<file path="src/rtl/mem_access_pkg.sv">
// Shared encodings, FSM state type and byte-count helper for the memory access unit.
package mem_access_pkg;

  localparam logic [2:0] RD_NONE = 3'b000;
  localparam logic [2:0] RD_LB   = 3'b100;
  localparam logic [2:0] RD_LH   = 3'b010;
  localparam logic [2:0] RD_LW   = 3'b110;
  localparam logic [2:0] RD_LUI  = 3'b111;

  localparam logic [1:0] WR_NONE = 2'b00;
  localparam logic [1:0] WR_SB   = 2'b01;
  localparam logic [1:0] WR_SH   = 2'b10;
  localparam logic [1:0] WR_SW   = 2'b11;

  typedef enum logic [1:0] {
    ST_IDLE  = 2'd0,
    ST_BUS   = 2'd1,
    ST_DONE  = 2'd2,
    ST_ABORT = 2'd3
  } state_t;

  // Bytes moved on the bus for an access; 0 for lui / none / unlisted codes.
  function automatic logic [2:0] byte_count(input logic [2:0] rd, input logic [1:0] wr);
    logic [2:0] n;
    case (rd)
      RD_LB:   n = 3'd1;
      RD_LH:   n = 3'd2;
      RD_LW:   n = 3'd4;
      default: begin
        case (wr)
          WR_SB:   n = 3'd1;
          WR_SH:   n = 3'd2;
          WR_SW:   n = 3'd4;
          default: n = 3'd0;
        endcase
      end
    endcase
    return n;
  endfunction

  function automatic logic rd_code_valid(input logic [2:0] rd);
    return (rd == RD_NONE) || (rd == RD_LB) || (rd == RD_LH) ||
           (rd == RD_LW) || (rd == RD_LUI);
  endfunction

endpackage

</file>
<file path="src/rtl/mem_access_if.sv">
// Byte-wide memory bus. A byte transfers on every cycle where bus_req and
// bus_ack are both high; bus_req holds addr/we/wdata stable until acked, and
// bus_ack is meaningless while bus_req is low.
interface mem_access_if;
  logic        bus_req;
  logic        bus_we;
  logic [31:0] bus_addr;
  logic [7:0]  bus_wdata;
  logic        bus_ack;
  logic [7:0]  bus_rdata;

  modport master (
    output bus_req, bus_we, bus_addr, bus_wdata,
    input  bus_ack, bus_rdata
  );

  modport slave (
    input  bus_req, bus_we, bus_addr, bus_wdata,
    output bus_ack, bus_rdata
  );
endinterface

</file>
<file path="src/rtl/mem_access_unit_load_extend.sv">
// Sign extension of assembled load data: lb from bit 7, lh from bit 15, lw as-is.
module load_extend
  import mem_access_pkg::*;
(
  input  logic [2:0]  mem_read_i,
  input  logic [31:0] raw_i,
  output logic [31:0] ext_o
);

  // Pick the extension by load width.
  always_comb begin
    ext_o = raw_i;
    case (mem_read_i)
      RD_LB:   ext_o = {{24{raw_i[7]}}, raw_i[7:0]};
      RD_LH:   ext_o = {{16{raw_i[15]}}, raw_i[15:0]};
      default: ext_o = raw_i;
    endcase
  end

endmodule

</file>
<file path="src/rtl/mem_access_unit.sv">
// Load/store unit that splits b/h/w accesses into big-endian byte transfers
// on a byte-wide bus, with per-byte ack timeout and early error rejection.
module mem_access_unit
  import mem_access_pkg::*;
#(
  parameter int TIMEOUT = 255
) (
  input  logic        clk,
  input  logic        reset,
  input  logic        start,
  input  logic [2:0]  mem_read,
  input  logic [1:0]  mem_write,
  input  logic [31:0] addr,
  input  logic [31:0] wdata,
  output logic        ready,
  output logic        done,
  output logic [31:0] rdata,
  output logic        err,
  mem_access_if.master bus,
  output state_t      dbg_state
);

  // Counter only needs to reach TIMEOUT-1: the cycle after that is the abort.
  localparam int TW = (TIMEOUT < 2) ? 1 : $clog2(TIMEOUT);
  localparam logic [TW-1:0] TMO_LAST = TW'(TIMEOUT - 1);

  state_t        state_q, state_d;
  logic [2:0]    rd_q, rd_d;
  logic [1:0]    wr_q, wr_d;
  logic [31:0]   addr_q, addr_d;
  logic [31:0]   wdata_q, wdata_d;
  logic [1:0]    k_q, k_d;
  logic [TW-1:0] tmo_q, tmo_d;
  logic [23:0]   acc_q, acc_d;
  logic [31:0]   rdata_q, rdata_d;
  logic          err_q, err_d;

  logic [2:0]    n_cur;
  logic [2:0]    n_new;
  logic [1:0]    bidx;
  logic          last_byte;
  logic          bad_req;
  logic          in_bus;
  logic [31:0]   ext_val;

  assign n_cur     = byte_count(rd_q, wr_q);
  assign last_byte = (k_q == 2'(n_cur - 3'd1));
  // Big-endian: byte k of the store comes from lane N-1-k.
  assign bidx      = 2'(n_cur - 3'd1) - k_q;
  assign n_new     = byte_count(mem_read, mem_write);
  assign bad_req   = !rd_code_valid(mem_read) ||
                     ((mem_read != RD_NONE) && (mem_write != WR_NONE)) ||
                     ((n_new == 3'd2) && addr[0]) ||
                     ((n_new == 3'd4) && (addr[1:0] != 2'b00));

  // The final byte is folded in combinationally so rdata lands with DONE.
  load_extend u_load_extend (
    .mem_read_i (rd_q),
    .raw_i      ({acc_q, bus.bus_rdata}),
    .ext_o      (ext_val)
  );

  assign in_bus         = (state_q == ST_BUS);
  assign ready          = (state_q == ST_IDLE);
  assign done           = (state_q == ST_DONE);
  assign rdata          = rdata_q;
  assign err            = err_q;
  assign dbg_state      = state_q;
  assign bus.bus_req    = in_bus;
  assign bus.bus_we     = in_bus && (wr_q != WR_NONE);
  assign bus.bus_addr   = in_bus ? (addr_q + {30'd0, k_q}) : 32'd0;
  assign bus.bus_wdata  = (in_bus && (wr_q != WR_NONE)) ? wdata_q[{bidx, 3'b000} +: 8] : 8'd0;

  // State and datapath registers with synchronous reset.
  always_ff @(posedge clk) begin
    if (reset) begin
      state_q <= ST_IDLE;
      rd_q    <= RD_NONE;
      wr_q    <= WR_NONE;
      addr_q  <= '0;
      wdata_q <= '0;
      k_q     <= '0;
      tmo_q   <= '0;
      acc_q   <= '0;
      rdata_q <= '0;
      err_q   <= 1'b0;
    end else begin
      state_q <= state_d;
      rd_q    <= rd_d;
      wr_q    <= wr_d;
      addr_q  <= addr_d;
      wdata_q <= wdata_d;
      k_q     <= k_d;
      tmo_q   <= tmo_d;
      acc_q   <= acc_d;
      rdata_q <= rdata_d;
      err_q   <= err_d;
    end
  end

  // Next-state: decode on start, walk bytes in BUS, abort on ack timeout.
  always_comb begin
    state_d = state_q;
    rd_d    = rd_q;
    wr_d    = wr_q;
    addr_d  = addr_q;
    wdata_d = wdata_q;
    k_d     = k_q;
    tmo_d   = tmo_q;
    acc_d   = acc_q;
    rdata_d = rdata_q;
    err_d   = err_q;
    case (state_q)
      ST_IDLE: begin
        if (start) begin
          rd_d    = mem_read;
          wr_d    = mem_write;
          addr_d  = addr;
          wdata_d = wdata;
          k_d     = '0;
          tmo_d   = '0;
          acc_d   = '0;
          if (bad_req) begin
            err_d   = 1'b1;
            state_d = ST_DONE;
          end else if ((mem_read == RD_NONE) && (mem_write == WR_NONE)) begin
            err_d   = 1'b0;
            state_d = ST_DONE;
          end else if (mem_read == RD_LUI) begin
            rdata_d = {wdata[15:0], 16'h0000};
            err_d   = 1'b0;
            state_d = ST_DONE;
          end else begin
            err_d   = 1'b0;
            state_d = ST_BUS;
          end
        end
      end
      ST_BUS: begin
        if (bus.bus_ack) begin
          acc_d = {acc_q[15:0], bus.bus_rdata};
          tmo_d = '0;
          if (last_byte) begin
            state_d = ST_DONE;
            if (rd_q != RD_NONE) rdata_d = ext_val;
          end else begin
            k_d = k_q + 2'd1;
          end
        end else if (tmo_q == TMO_LAST) begin
          tmo_d   = '0;
          state_d = ST_ABORT;
        end else begin
          tmo_d = tmo_q + TW'(1);
        end
      end
      ST_ABORT: begin
        err_d   = 1'b1;
        state_d = ST_DONE;
      end
      ST_DONE: begin
        k_d     = '0;
        state_d = ST_IDLE;
      end
      default: state_d = ST_IDLE;
    endcase
  end

endmodule

</file>
<file path="src/flat_wrapper.sv">
// flat-port wrapper written by rule: the top's interface ports become plain ports
module mem_access_unit_flat import mem_access_pkg::*;
#(
  parameter int TIMEOUT = 255
)
  (clk, reset, start, mem_read, mem_write, addr, wdata, ready, done, rdata, err, dbg_state, bus_bus_req, bus_bus_we, bus_bus_addr, bus_bus_wdata, bus_bus_ack, bus_bus_rdata);
  mem_access_if bus_i ();
  input  logic clk;
  input  logic reset;
  input  logic start;
  input  logic [2:0] mem_read;
  input  logic [1:0] mem_write;
  input  logic [31:0] addr;
  input  logic [31:0] wdata;
  output logic ready;
  output logic done;
  output logic [31:0] rdata;
  output logic err;
  output state_t dbg_state;
  output wire logic [$bits(bus_i.bus_req)-1:0] bus_bus_req;
  output wire logic [$bits(bus_i.bus_we)-1:0] bus_bus_we;
  output wire logic [$bits(bus_i.bus_addr)-1:0] bus_bus_addr;
  output wire logic [$bits(bus_i.bus_wdata)-1:0] bus_bus_wdata;
  input wire logic [$bits(bus_i.bus_ack)-1:0] bus_bus_ack;
  input wire logic [$bits(bus_i.bus_rdata)-1:0] bus_bus_rdata;
  assign bus_bus_req = bus_i.bus_req;
  assign bus_bus_we = bus_i.bus_we;
  assign bus_bus_addr = bus_i.bus_addr;
  assign bus_bus_wdata = bus_i.bus_wdata;
  assign bus_i.bus_ack = bus_bus_ack;
  assign bus_i.bus_rdata = bus_bus_rdata;
  mem_access_unit #(.TIMEOUT(TIMEOUT)) u_core (.clk(clk), .reset(reset), .start(start), .mem_read(mem_read), .mem_write(mem_write), .addr(addr), .wdata(wdata), .ready(ready), .done(done), .rdata(rdata), .err(err), .bus(bus_i), .dbg_state(dbg_state));
endmodule
</file>
<file path="config.mk">
export PLATFORM = ihp-sg13g2
export DESIGN_NAME = mem_access_unit_flat
export DESIGN_NICKNAME = d
export VERILOG_FILES = /design/src/rtl/mem_access_pkg.sv /design/src/rtl/mem_access_if.sv /design/src/rtl/mem_access_unit_load_extend.sv /design/src/rtl/mem_access_unit.sv /design/src/flat_wrapper.sv
export SDC_FILE = /design/constraint.sdc
export NUM_CORES = 1
export LEC_CHECK = 0
export ABC_AREA = 1
export BUFFER_PORTS_ARGS = -buffer_cell sg13g2_buf_2
export CAP_MARGIN = 20
export CORE_ASPECT_RATIO = 1.5
export CORE_MARGIN = 20
export CORE_UTILIZATION = 56
export CTS_CLUSTER_SIZE = 8
export DETAILED_ROUTE_END_ITERATION = 7
export PLACE_DENSITY = 0.82
export SYNTH_ARGS = -nofsm -noshare
export SYNTH_HDL_FRONTEND = slang
export SYNTH_HIERARCHICAL = 1
export SYNTH_SLANG_ARGS = --single-unit
</file>
<file path="constraint.sdc">
create_clock -name clk -period 2.8 [get_ports clk]
set_clock_uncertainty 0.05 [all_clocks]
set_input_delay 0.14 -clock clk [delete_from_list [all_inputs] [get_ports clk]]
set_output_delay 0.14 -clock clk [all_outputs]
set_load 0.005 [all_outputs]
</file>
==> results of run 1 <==
-- synth_stat cells --
cell | n | area share, %
a21oi_1 | 181 | 12
dfrbpq_1 | 138 | 50
o21ai_1 | 128 | 8.7
inv_1 | 125 | 5.1
nor2_1 | 91 | 4.9
nor3_1 | 66 | 4.5
buf_1 | 63 | 3.4
nand2_1 | 62 | 3.4
nand3_1 | 31 | 2.1
nor2b_1 | 19 | 1.3
nand4_1 | 7 | 0.57
nor2_2 | 5 | 0.41
buf_2 | 4 | 0.27
nand2_2 | 4 | 0.32
nand3b_1 | 4 | 0.38
nor3_2 | 4 | 0.49
nor4_1 | 3 | 0.24
xnor2_1 | 3 | 0.32
and2_1 | 2 | 0.14
buf_8 | 2 | 0.35
nand2b_1 | 2 | 0.14
a21o_1 | 1 | 0.095
a221oi_1 | 1 | 0.11
a22oi_1 | 1 | 0.081
and3_1 | 1 | 0.095
nor2b_2 | 1 | 0.095
tiehi | 1 | 0.054
-- critical path: cells and delay by family (launching register included) --
kind / cells / cell delay [ns]
AOI/OAI and AO/OA: 1 / 0.19
buffers and inverters: 2 / 0.23
and+or+nand+nor: 11 / 1.89
DFF: 1 / 0.20
-- worst max path at each step --
stage,startpoint,end,slack (ns),cells past startpoint
2_1_floorplan,u_core/k_q[0],bus_bus_addr[28],0.83,13
3_3_place_gp,u_core/k_q[0],bus_bus_addr[31],0.53,13
3_5_place_dp,u_core/k_q[0],bus_bus_addr[24],0.43,13
4_1_cts,u_core/k_q[0],bus_bus_addr[24],0.04,13
5_1_grt,u_core/addr_q[0],bus_bus_addr[31],-0.39,14
6_report,u_core/addr_q[0],bus_bus_addr[31],-0.25,14
-- per-layer routing --
metal / vias up / global-route usage, % / wire (um)
Metal1: 4058 / - / -
Metal2: 3789 / 33.91 / 18780
Metal5: - / 0 / 16
Metal4: 8 / 1.182 / 3004
Metal3: 441 / 15.36 / 13080
-- final cells by class --
class                   count  area (um^2)  area share, %
inverters                 125        680.4          3.602
clock buffers              49         1504          7.963
multi-input cells         617         5447          28.83
flip-flops and latches    138         6768          35.83
clock inverters            10        54.43         0.2882
tie cells                 138         1002          5.302
repair buffers            336         3435          18.18
-- power breakdown --
part,internal (uW),switching (uW),total (uW)
sequential,3050,120,3170
clock,1700,745,2450
combinational,428,756,1180
total,5180,1620,6810
-- sequential cells by signal, indices dropped and copies added (netlist names) --
register	flops
u_core/acc_q	24
u_core/addr_q	32
u_core/dbg_state	2
u_core/err	1
u_core/k_q	2
u_core/rd_q	3
u_core/rdata	32
u_core/tmo_q	8
u_core/wdata_q	32
u_core/wr_q	2
-- repair_timing --
item                                    in CTS  in global routing
hold buffers                                77                  0
endpoints found under the setup margin       0                 15
gates resized for setup                      0                  7
hold endpoints to repair                    88                  0
setup buffers                                0                 16
-- metrics by stage --
stage	util, %	cells	power [uW]	setup slack [ns]	hold slack (ns)
4_1_cts	80.17	1397	6742	0.03685	0.02686
3_5_place_dp	68.12	1261	4229	0.4324	0.2301
6_report	80.79	1413	6806	-0.2486	0.04881
3_3_place_gp	68.12	1261	4199	0.5273	0.2289
2_1_floorplan	-	1087	3845	0.8282	0.2005
5_1_grt	80.79	1413	7065	-0.3896	0.04951
-- kinds of logic after synthesis --
kind of cell,Yosys count,synth area share (%)
xor+xnor,3,0.3245
buf+inv,194,9.098
compound gates,312,21.17
simple gates,302,18.98
flops,138,50.37
other cells,1,0.05408
==> key figures, run 1 <==
Clock network
  • Total CTS buffers: 49
  • Clock tree buffer depth: 3
  • Htree depth: 5
  • Worst skew pair latency: 0.37 ns
  • Root buf cell: buf_8
  • Clock Pin Slew Worst Setup and Hold Paths: 0.03 ns
  • CTS tree: built
  • Clock sinks: about 140

Floorplanning
  • Row cnt: a little under 50
  • Initial Util: 57.40%
  • Tap Cells: 0
  • Core area: 23380 um^2
  • Die area: 38210 um^2
  • Total I/O pin count: between 150 and 200
  • Die W: 166.4 um
  • Die Y: 229.6 um

STA
  • Setup TNS Final: -1.471 ns
  • Least-Margin Pin Slew: 0.3514 ns
  • Max-fanout violation count: 1
  • Final period utilization: 108.9%
  • Worst slew margin: 85.98%
  • Post-route minimum period: roughly 3.0 ns
  • Final setup fails: 11
  • Final WS setup: -0.2486 ns
  • Fin. Hold Viols: 0
  • FMAX: 328.0 MHz
  • Unrepaired setup endpoints after global routing: true
  • Slew Limit Fails: 0

Logic synthesis
  • Post-Syn Area: 13420 um^2
  • Syn_area_per_cell: 14.13 um^2
  • Sequential-to-total area share from yosys stat: 50.37%
  • Synth Instances: 950
  • Yosys cell types: 27
  • Synthesis-stage register bit count: 138
  • Ys Warns: 5

Worst setup path
  • Worst reg2reg startpoint: u_core/dbg_state[0]
  • Crit-path slowest cell: nand4_1
  • CP required: 2.61 ns
  • Crit-path cells: nand2_2 -> o21ai_1 -> nand4_1 -> nor3_2 -> nand4_1 -> nor3_2 -> nand4_1 -> buf_4 -> nor3_2 -> nand4_1 -> nand2_1 -> nand2_1 -> nor2b_1 -> buf_2
  • CP max stage delay: 0.29 ns
  • Setup CP Type: reg -> out
  • Critical path's most frequent cell: nand4_1
  • Worst-path maximum fanout: 4
  • CP endpoint kind: output port
  • R2r setup slk: 0.54 ns
  • R2R depth: 15
  • Crit Reg-Reg Endpoint: u_core/rdata[22]
  • Crit start category: register
  • Crit path DAT: 2.86 ns

Placed design
  • IO Port Bufs: 159
  • Dpl cell area: 15930 um^2
  • Hpwl dp: 23.61 mm
  • RePlAce Congestion: 0.5948

Worst hold path
  • Hold crit path type: in -> reg
  • Hold EP: u_core/dbg_state[1]
  • Hold path cells: 5
  • Hold Startpoint: start

Finish
  • Area Overhead vs Synth: 40.75%
  • Antenna diode count: 0
  • Commonest non-fill, non-tap cell in the layout: a21oi_1
  • Fin nets: 1486
  • Most frequent cells in the layout: a21oi_1 (181), buf_2 (160), tiehi (138), inv_1 (135), dfrbpq_1 (134)
  • Fillers: 919
  • Finished Cell Area: 18890 um^2
  • Layout cell share with drive strength beyond 1: 16.35%

Global route
  • Total GRT Usage: 11.95%
  • First-pass GRT wire length: 52.16 mm
  • Initial antenna violation count: 0
  • Vias in the first global route: 7498
  • Pin count of the biggest net entering global routing: 17
  • Total grt overflow: 0

Pwr
  • Pleak: 0.4322 uW
  • Pwr Density: 360.3 nW/um^2
  • Maximum vdd drop: 14180 uV

Drt
  • # DRC: 0
  • DRT Pass-1 Iters: 4
  • Final WL: ~35 mm
  • Post-DRT Antenna Nets: 0
  • Routed WL per cell: 24.68 um
  • Vias post-DR: 8296
  • Vias per cell: slightly below 6
  • 1st-iter DRT viols: 622

Outcome
  • Outcome: complete, but fails checks
  • Failing checks: max-fanout violations, negative setup slack

Flow run
  • Number of max-cap violations: 0
Power figures use the tool's default switching activity.
==> run 2, diff against run 1 <==
--- a/config.mk
+++ b/config.mk
@@ -7,3 +7,2 @@
 export LEC_CHECK = 0
-export ABC_AREA = 1
 export BUFFER_PORTS_ARGS = -buffer_cell sg13g2_buf_2
@@ -12,3 +11,3 @@
 export CORE_MARGIN = 20
-export CORE_UTILIZATION = 56
+export CORE_UTILIZATION = 57
 export CTS_CLUSTER_SIZE = 8
--- a/constraint.sdc
+++ b/constraint.sdc
@@ -4,2 +4,2 @@
 set_output_delay 0.14 -clock clk [all_outputs]
-set_load 0.005 [all_outputs]
+set_load 0.01 [all_outputs]
==> key figures, run 2 <==
Outcome
  • Outcome: complete, but fails checks
  • Failing checks: max-fanout violations

Worst setup path
  • Crit path DAT: 2.17 ns
  • Setup CP Type: reg -> out
  • R2r setup slk: between 0.6 and 0.7 ns
  • Worst-path maximum fanout: 8
  • WP depth: 8
  • Worst reg2reg startpoint: u_core/dbg_state[1]
  • Family with the most delay on the worst path: simple AND/OR/NAND/NOR gates
  • Crit-path cells: a22oi_1 -> nor4_2 -> and4_1 -> buf_1 -> nand4_1 -> xor2_1 -> nor2_1 -> buf_2
  • Crit Reg-Reg Endpoint: u_core/rdata[1]
  • Crit-path slowest cell: nor4_2
  • CP required: 2.61 ns
  • R2R depth: 7
  • CP endpoint kind: output port
  • CP max stage delay: roughly 0.32 ns
  • Crit start category: register
  • Critical path buffer and inverter count: 2

Pwr
  • Comb power frac: 9.7%
  • Pwr Density: about 290 nW/um^2
  • Switching Power: 1097 uW
  • Maximum vdd drop: approximately 6500 uV
  • Pleak: 0.5109 uW
  • Clock power frac: around two fifths
  • Flop pwr share: 48.3%
  • Internal power: between 4000 and 5000 uW
  • Sw frac: 18.83%

Drt
  • Routed WL per cell: 25.30 um
  • DR WL Metal4: between 2 and 3 mm
  • Post-DRT Antenna Nets: 0
  • DRT Pass-1 Iters: 5
  • Wire length on Metal3: 14.35 mm
  • Final WL: 36.99 mm
  • Vias per cell: 6.009
  • # DRC: 0
  • Vias post-DR: just under 9000
  • Metal2 wire length: 20.02 mm
  • 1st-iter DRT viols: 738

Logic synthesis
  • Synthesis-stage register bit count: ~140
  • Synth Instances: 1024
  • Most common cell in the synthesized netlist: nand2_1
  • Sequential-to-total area share from yosys stat: 44.67%
  • List of most frequent post-synthesis cells: nand2_1 (212), dfrbpq_1 (138), a21oi_1 (131)
  • Syn_area_per_cell: around 15 um^2
  • Post-synth top area cell: dfrbpq_1
  • Synth area leaders: dfrbpq_1 (45%), nand2_1 (10%), a21oi_1 (7.9%)
  • Post-synth top area share: 44.67%
  • Yosys cell types: 38
  • Top FF cell, synth: dfrbpq_1
  • Ys Warns: 5
  • Post-Syn Area: 15140 um^2

Global route
  • Total GRT Usage: 12.08%
  • Pin count of the biggest net entering global routing: 17
  • Vias in the first global route: 8336
  • First-pass GRT wire length: 58.00 mm
  • Total grt overflow: 0
  • Initial antenna violation count: 0

STA
  • Worst slew margin: between 70% and 80%
  • Final period utilization: 84.26%
  • Slew Limit Fails: 0
  • FMAX: 423.8 MHz
  • Final WS setup: 0.4406 ns
  • Setup TNS Final: 0 ns
  • Least-Margin Pin Slew: roughly 0.65 ns
  • Fin. Hold Viols: 0
  • Unrepaired setup endpoints after global routing: false
  • Max-fanout violation count: 1
  • Final setup fails: 0
  • Post-route minimum period: roughly 2.4 ns

Finish
  • Antenna diode count: 0
  • Commonest non-fill, non-tap cell in the layout: nand2_1
  • Fillers: 1071
  • Area Overhead vs Synth: 33.94%
  • Fin nets: 1535
  • Most frequent cells in the layout: nand2_1 (212), buf_2 (160), dfrbpq_1 (138), tiehi (138), a21oi_1 (131)
  • Layout cell share with drive strength beyond 1: 14.71%

Clock network
  • Clock Pin Slew Worst Setup and Hold Paths: ~0.03 ns
  • Root buf cell: buf_8
  • Total CTS buffers: 49
  • Htree depth: 5
  • Worst skew pair latency: 0.37 ns
  • Clock tree buffer depth: 3
  • CTS tree: built
  • Clock sinks: about 140

Floorplanning
  • Initial Util: around three fifths
  • Total I/O pin count: 160
  • Die Y: 239.6 um
  • Row cnt: 52
  • Die W: 173.1 um
  • Core area: 26040 um^2
  • Die area: 41460 um^2
  • Tap Cells: 0

Worst hold path
  • Hold EP: u_core/dbg_state[0]
  • Hold crit path type: in -> reg
  • Hold path cells: 3
  • Hold Startpoint: start

Flow run
  • Number of max-cap violations: 0

Placed design
  • Pre-CTS WS: 0.8553 ns
  • IO Port Bufs: 159
  • RePlAce Congestion: 0.5878
  • Hpwl dp: 26.46 mm
[run 2: cell count changes after synthesis, moves of 18 or more]
cell	previous run	this run
and2_1	2	20
nand4_1	7	32
nand2_1	62	212
a21oi_1	181	131
o21ai_1	128	44
inv_1	125	31
nor3_1	66	18
nand2b_1	2	39
nor2_1	91	57
or2_1	0	19
a221oi_1	1	21
xor2_1	0	21
mux2_1	0	18
[run 2: worst min-delay path: stages]
cell	delay, ns
buf_2	0.09
inv_1	0.07
a221oi_1	0.09
[run 2: metrics by stage]
stage | instance area (um^2) | power, uW | cells | util (%) | hold WS, ns
after detailed placement | 17420 | 3307 | 1324 | 66.91 | 0.2398
final | 20270 | 5825 | 1462 | 77.85 | 0.02580
after global placement | 17420 | 3296 | 1324 | 66.91 | 0.2369
after floorplan | 16130 | 3165 | 1161 | - | 0.1958
after global routing | 20270 | 6000 | 1462 | 77.85 | 0.01647
after CTS | 20270 | 5808 | 1462 | 77.85 | 0.004114
[run 2: worst max-delay path by stage]
| stage | endpoint | from | slack, ns |
|---|---|---|---|
| 3_3_place_gp | u_core/rdata[15] | u_core/rd_q[1] | 0.94 |
| 2_1_floorplan | bus_bus_addr[30] | u_core/k_q[1] | 1.25 |
| 4_1_cts | bus_bus_wdata[7] | u_core/k_q[0] | 0.52 |
| 6_report | bus_bus_addr[28] | u_core/k_q[1] | 0.44 |
| 3_5_place_dp | u_core/rdata[15] | u_core/rd_q[1] | 0.86 |
| 5_1_grt | bus_bus_addr[28] | u_core/k_q[1] | 0.26 |
[run 2: cell type report]
| class | count | area [um^2] | share of cell area (%) |
|---|---|---|---|
| Inverter | 32 | 176.0 | 0.8682 |
| Timing Repair Buffer | 342 | 3489 | 17.21 |
| Multi-Input combinational cell | 753 | 7287 | 35.94 |
| Sequential cell | 138 | 6760 | 33.35 |
| Tie cell | 138 | 1002 | 4.940 |
| Clock buffer | 49 | 1504 | 7.420 |
| Clock inverter | 10 | 54.43 | 0.2685 |
[run 2: power groups by stage]
| stage | Clock (uW) | Sequential, uW | Combinational [uW] |
|---|---|---|---|
| floorplan | 0 | 2810 | 350 |
| global placement | 0 | 2830 | 468 |
| detailed placement | 0 | 2830 | 476 |
| CTS | 2450 | 2810 | 548 |
| global route | 2560 | 2820 | 619 |
| finish | 2450 | 2810 | 567 |
[run 2: repair_timing]
action | 4_1_cts | 5_1_grt
resized for setup | 0 | 0
hold endpoints to repair | 85 | 0
hold buffers | 79 | 0
setup buffers | 0 | 0
[run 2: kinds of logic after synthesis]
group / share of synthesized area, %
other: 0.04795
DFF: 44.67
AOI/OAI and AO/OA: 13.89
buffers and inverters: 7.145
muxes: 4.172
and+or+nand+nor: 26.24
xor gates and xnor gates: 3.836
[run 2: metal layers]
metal,up-vias,global-route usage (%),part of all wire (%)
Metal1,4294,-,-
Metal2,4040,34.32,54
Metal3,448,15.92,39
Metal4,3,0.4584,7.0
Metal5,-,0,0.070
==> run 3, diff against run 2 <==
- CORE_UTILIZATION: 57 -> 52
- PLACE_DENSITY: 0.82 -> 0.79
- clock period: 2.8 -> 2.15 ns (I/O delays scaled with it)
==> key figures, run 3 (same netlist as run 2, synthesis figures left out) <==
Clock network
  • Htree depth: 5
  • Root buf cell: buf_8
  • Clock tree buffer depth: 3
  • Total CTS buffers: 49
  • Clock Pin Slew Worst Setup and Hold Paths: 0.02 ns
  • CTS tree: built
  • Clock sinks: 138
  • Worst skew pair latency: 0.37 ns

STA
  • Unrepaired setup endpoints after global routing: false
  • Final WS setup: 0.1886 ns
  • Final period utilization: 91.23%
  • Fin. Hold Viols: 0
  • Hold_ws: 0.1278 ns
  • Slew Limit Fails: 0
  • Post-route minimum period: 1.961 ns
  • Max-fanout violation count: 1
  • Worst slew margin: 87.61%
  • FMAX: ~510 MHz
  • Final setup fails: 0
  • Setup TNS Final: 0 ns
  • Least-Margin Pin Slew: 0.3108 ns

Pwr
  • Pwr Density: 371.3 nW/um^2
  • Maximum vdd drop: 9072 uV
  • Sw frac: 18.62%
  • Comb power frac: approximately a tenth
  • Flop pwr share: 48.4%
  • Switching Power: 1410 uW
  • Total power: 7571 uW
  • Internal power: 6161 uW
  • Clock power frac: 41.9%
  • Pleak: 0.6452 uW

Finish
  • Most frequent cells in the layout: nand2_1 (212), buf_2 (170), dfrbpq_1 (138), tiehi (138), a21oi_1 (131)
  • Register Area: 6760 um^2
  • Commonest non-fill, non-tap cell in the layout: nand2_1
  • Layout cell share with drive strength beyond 1: ~15%
  • Area Overhead vs Synth: 34.72%
  • Fillers: 1261
  • Multi-input gate area: approximately 7300 um^2
  • Fin nets: 1546
  • Fin util: roughly 72%
  • Antenna diode count: 0

Drt
  • DR WL Metal4: 2.529 mm
  • Vias post-DR: around 8600
  • # DRC: 0
  • Metal2 wire length: 19.78 mm
  • Wire length on Metal3: 14.65 mm
  • Routed WL per cell: 25.10 um
  • Post-DRT Antenna Nets: 0
  • 1st-iter DRT viols: 830
  • DRT Pass-1 Iters: 4
  • Vias per cell: around 5.9
  • Final WL: 36.97 mm

Worst setup path
  • CP endpoint kind: output port
  • CP required: 1.99 ns
  • Crit path DAT: 1.80 ns
  • Setup CP Type: reg -> out
  • Setup crit start: u_core/k_q[1]
  • R2r setup slk: 0.34 ns
  • Crit start category: register
  • Worst-path maximum fanout: 8
  • Worst reg2reg startpoint: u_core/rd_q[1]

Placed design
  • Pre-CTS WS: 0.3674 ns
  • IO Port Bufs: around 160
  • RePlAce Congestion: 0.5202
  • Hpwl dp: 27.70 mm

Global route
  • Pin count of the biggest net entering global routing: 17
  • Vias in the first global route: approximately 8400
  • Total GRT Usage: 11.10%
  • Total grt overflow: 0
  • Initial antenna violation count: 0
  • First-pass GRT wire length: between 50 and 60 mm

Outcome
  • Outcome: complete, but fails checks
  • Failing checks: max-fanout violations

Flow run
  • Number of max-cap violations: 0

Floorplanning
  • Row cnt: 54
  • Die W: 179.3 um
  • Core area: approximately 28000 um^2
  • Die Y: 249.0 um
  • Tap Cells: 0
  • Die area: around 45000 um^2
  • Initial Util: 53.45%
  • Total I/O pin count: 160

Worst hold path
  • Hold crit path type: in -> reg
  • Hold Startpoint: bus_bus_ack
run 3: power groups by stage:
stage | registers [uW] | clock network, uW | logic (uW)
after floorplan | 3670 | 0 | 456
after global placement | 3690 | 0 | 619
after detailed placement | 3690 | 0 | 628
after CTS | 3660 | 3190 | 720
after global routing | 3670 | 3320 | 810
final | 3660 | 3170 | 739
run 3: final timing paths:
| check | to | depth (start not counted) |
|---|---|---|
| hold reg to reg | u_core/wdata_q[7] | 2 |
| hold / removal | u_core/k_q[1] | 4 |
| setup / recovery | bus_bus_addr[15] | 8 |
| setup reg to reg | u_core/rdata[24] | 8 |
run 3: stage by stage:
step	instance area, um^2	std cells
2_1_floorplan	16130	1161
3_3_place_gp	17510	1334
3_5_place_dp	17510	1334
4_1_cts	20340	1472
5_1_grt	20390	1473
6_report	20390	1473
run 3: final cells by class:
| class | count | share of cell area [%] |
|---|---|---|
| Multi-Input combinational cell | 753 | 35.83 |
| Timing Repair Buffer | 353 | 17.59 |
| Clock buffer | 49 | 7.377 |
| Inverter | 32 | 0.8631 |
| Tie cell | 138 | 4.912 |
| Sequential cell | 138 | 33.16 |
| Clock inverter | 10 | 0.2670 |
run 3: worst max-delay path, cell delays in order (launching register included):
cell and delay [ns]:
dfrbpq_1 0.28, a22oi_1 0.17, nor4_2 0.15, buf_1 0.17, and2_2 0.19, nand4_1 0.18
xor2_1 0.14, nor2_1 0.07, buf_2 0.10
run 3: layer usage:
layer,vias up,part of all wire (%),track usage (%)
Metal5,-,0.019,0
Metal4,2,6.8,0.7184
Metal3,376,40,15.17
Metal2,3950,54,30.11
Metal1,4314,-,-
run 3: timing repair:
action / in CTS / in global routing
endpoints found under the setup margin: 7 / 22
resized for setup: 0 / 8
setup buffers: 1 / 0
endpoints found under the hold margin: 93 / 2
pin swaps: 1 / 0
gates cloned: 0 / 0
hold buffers: 78 / 1
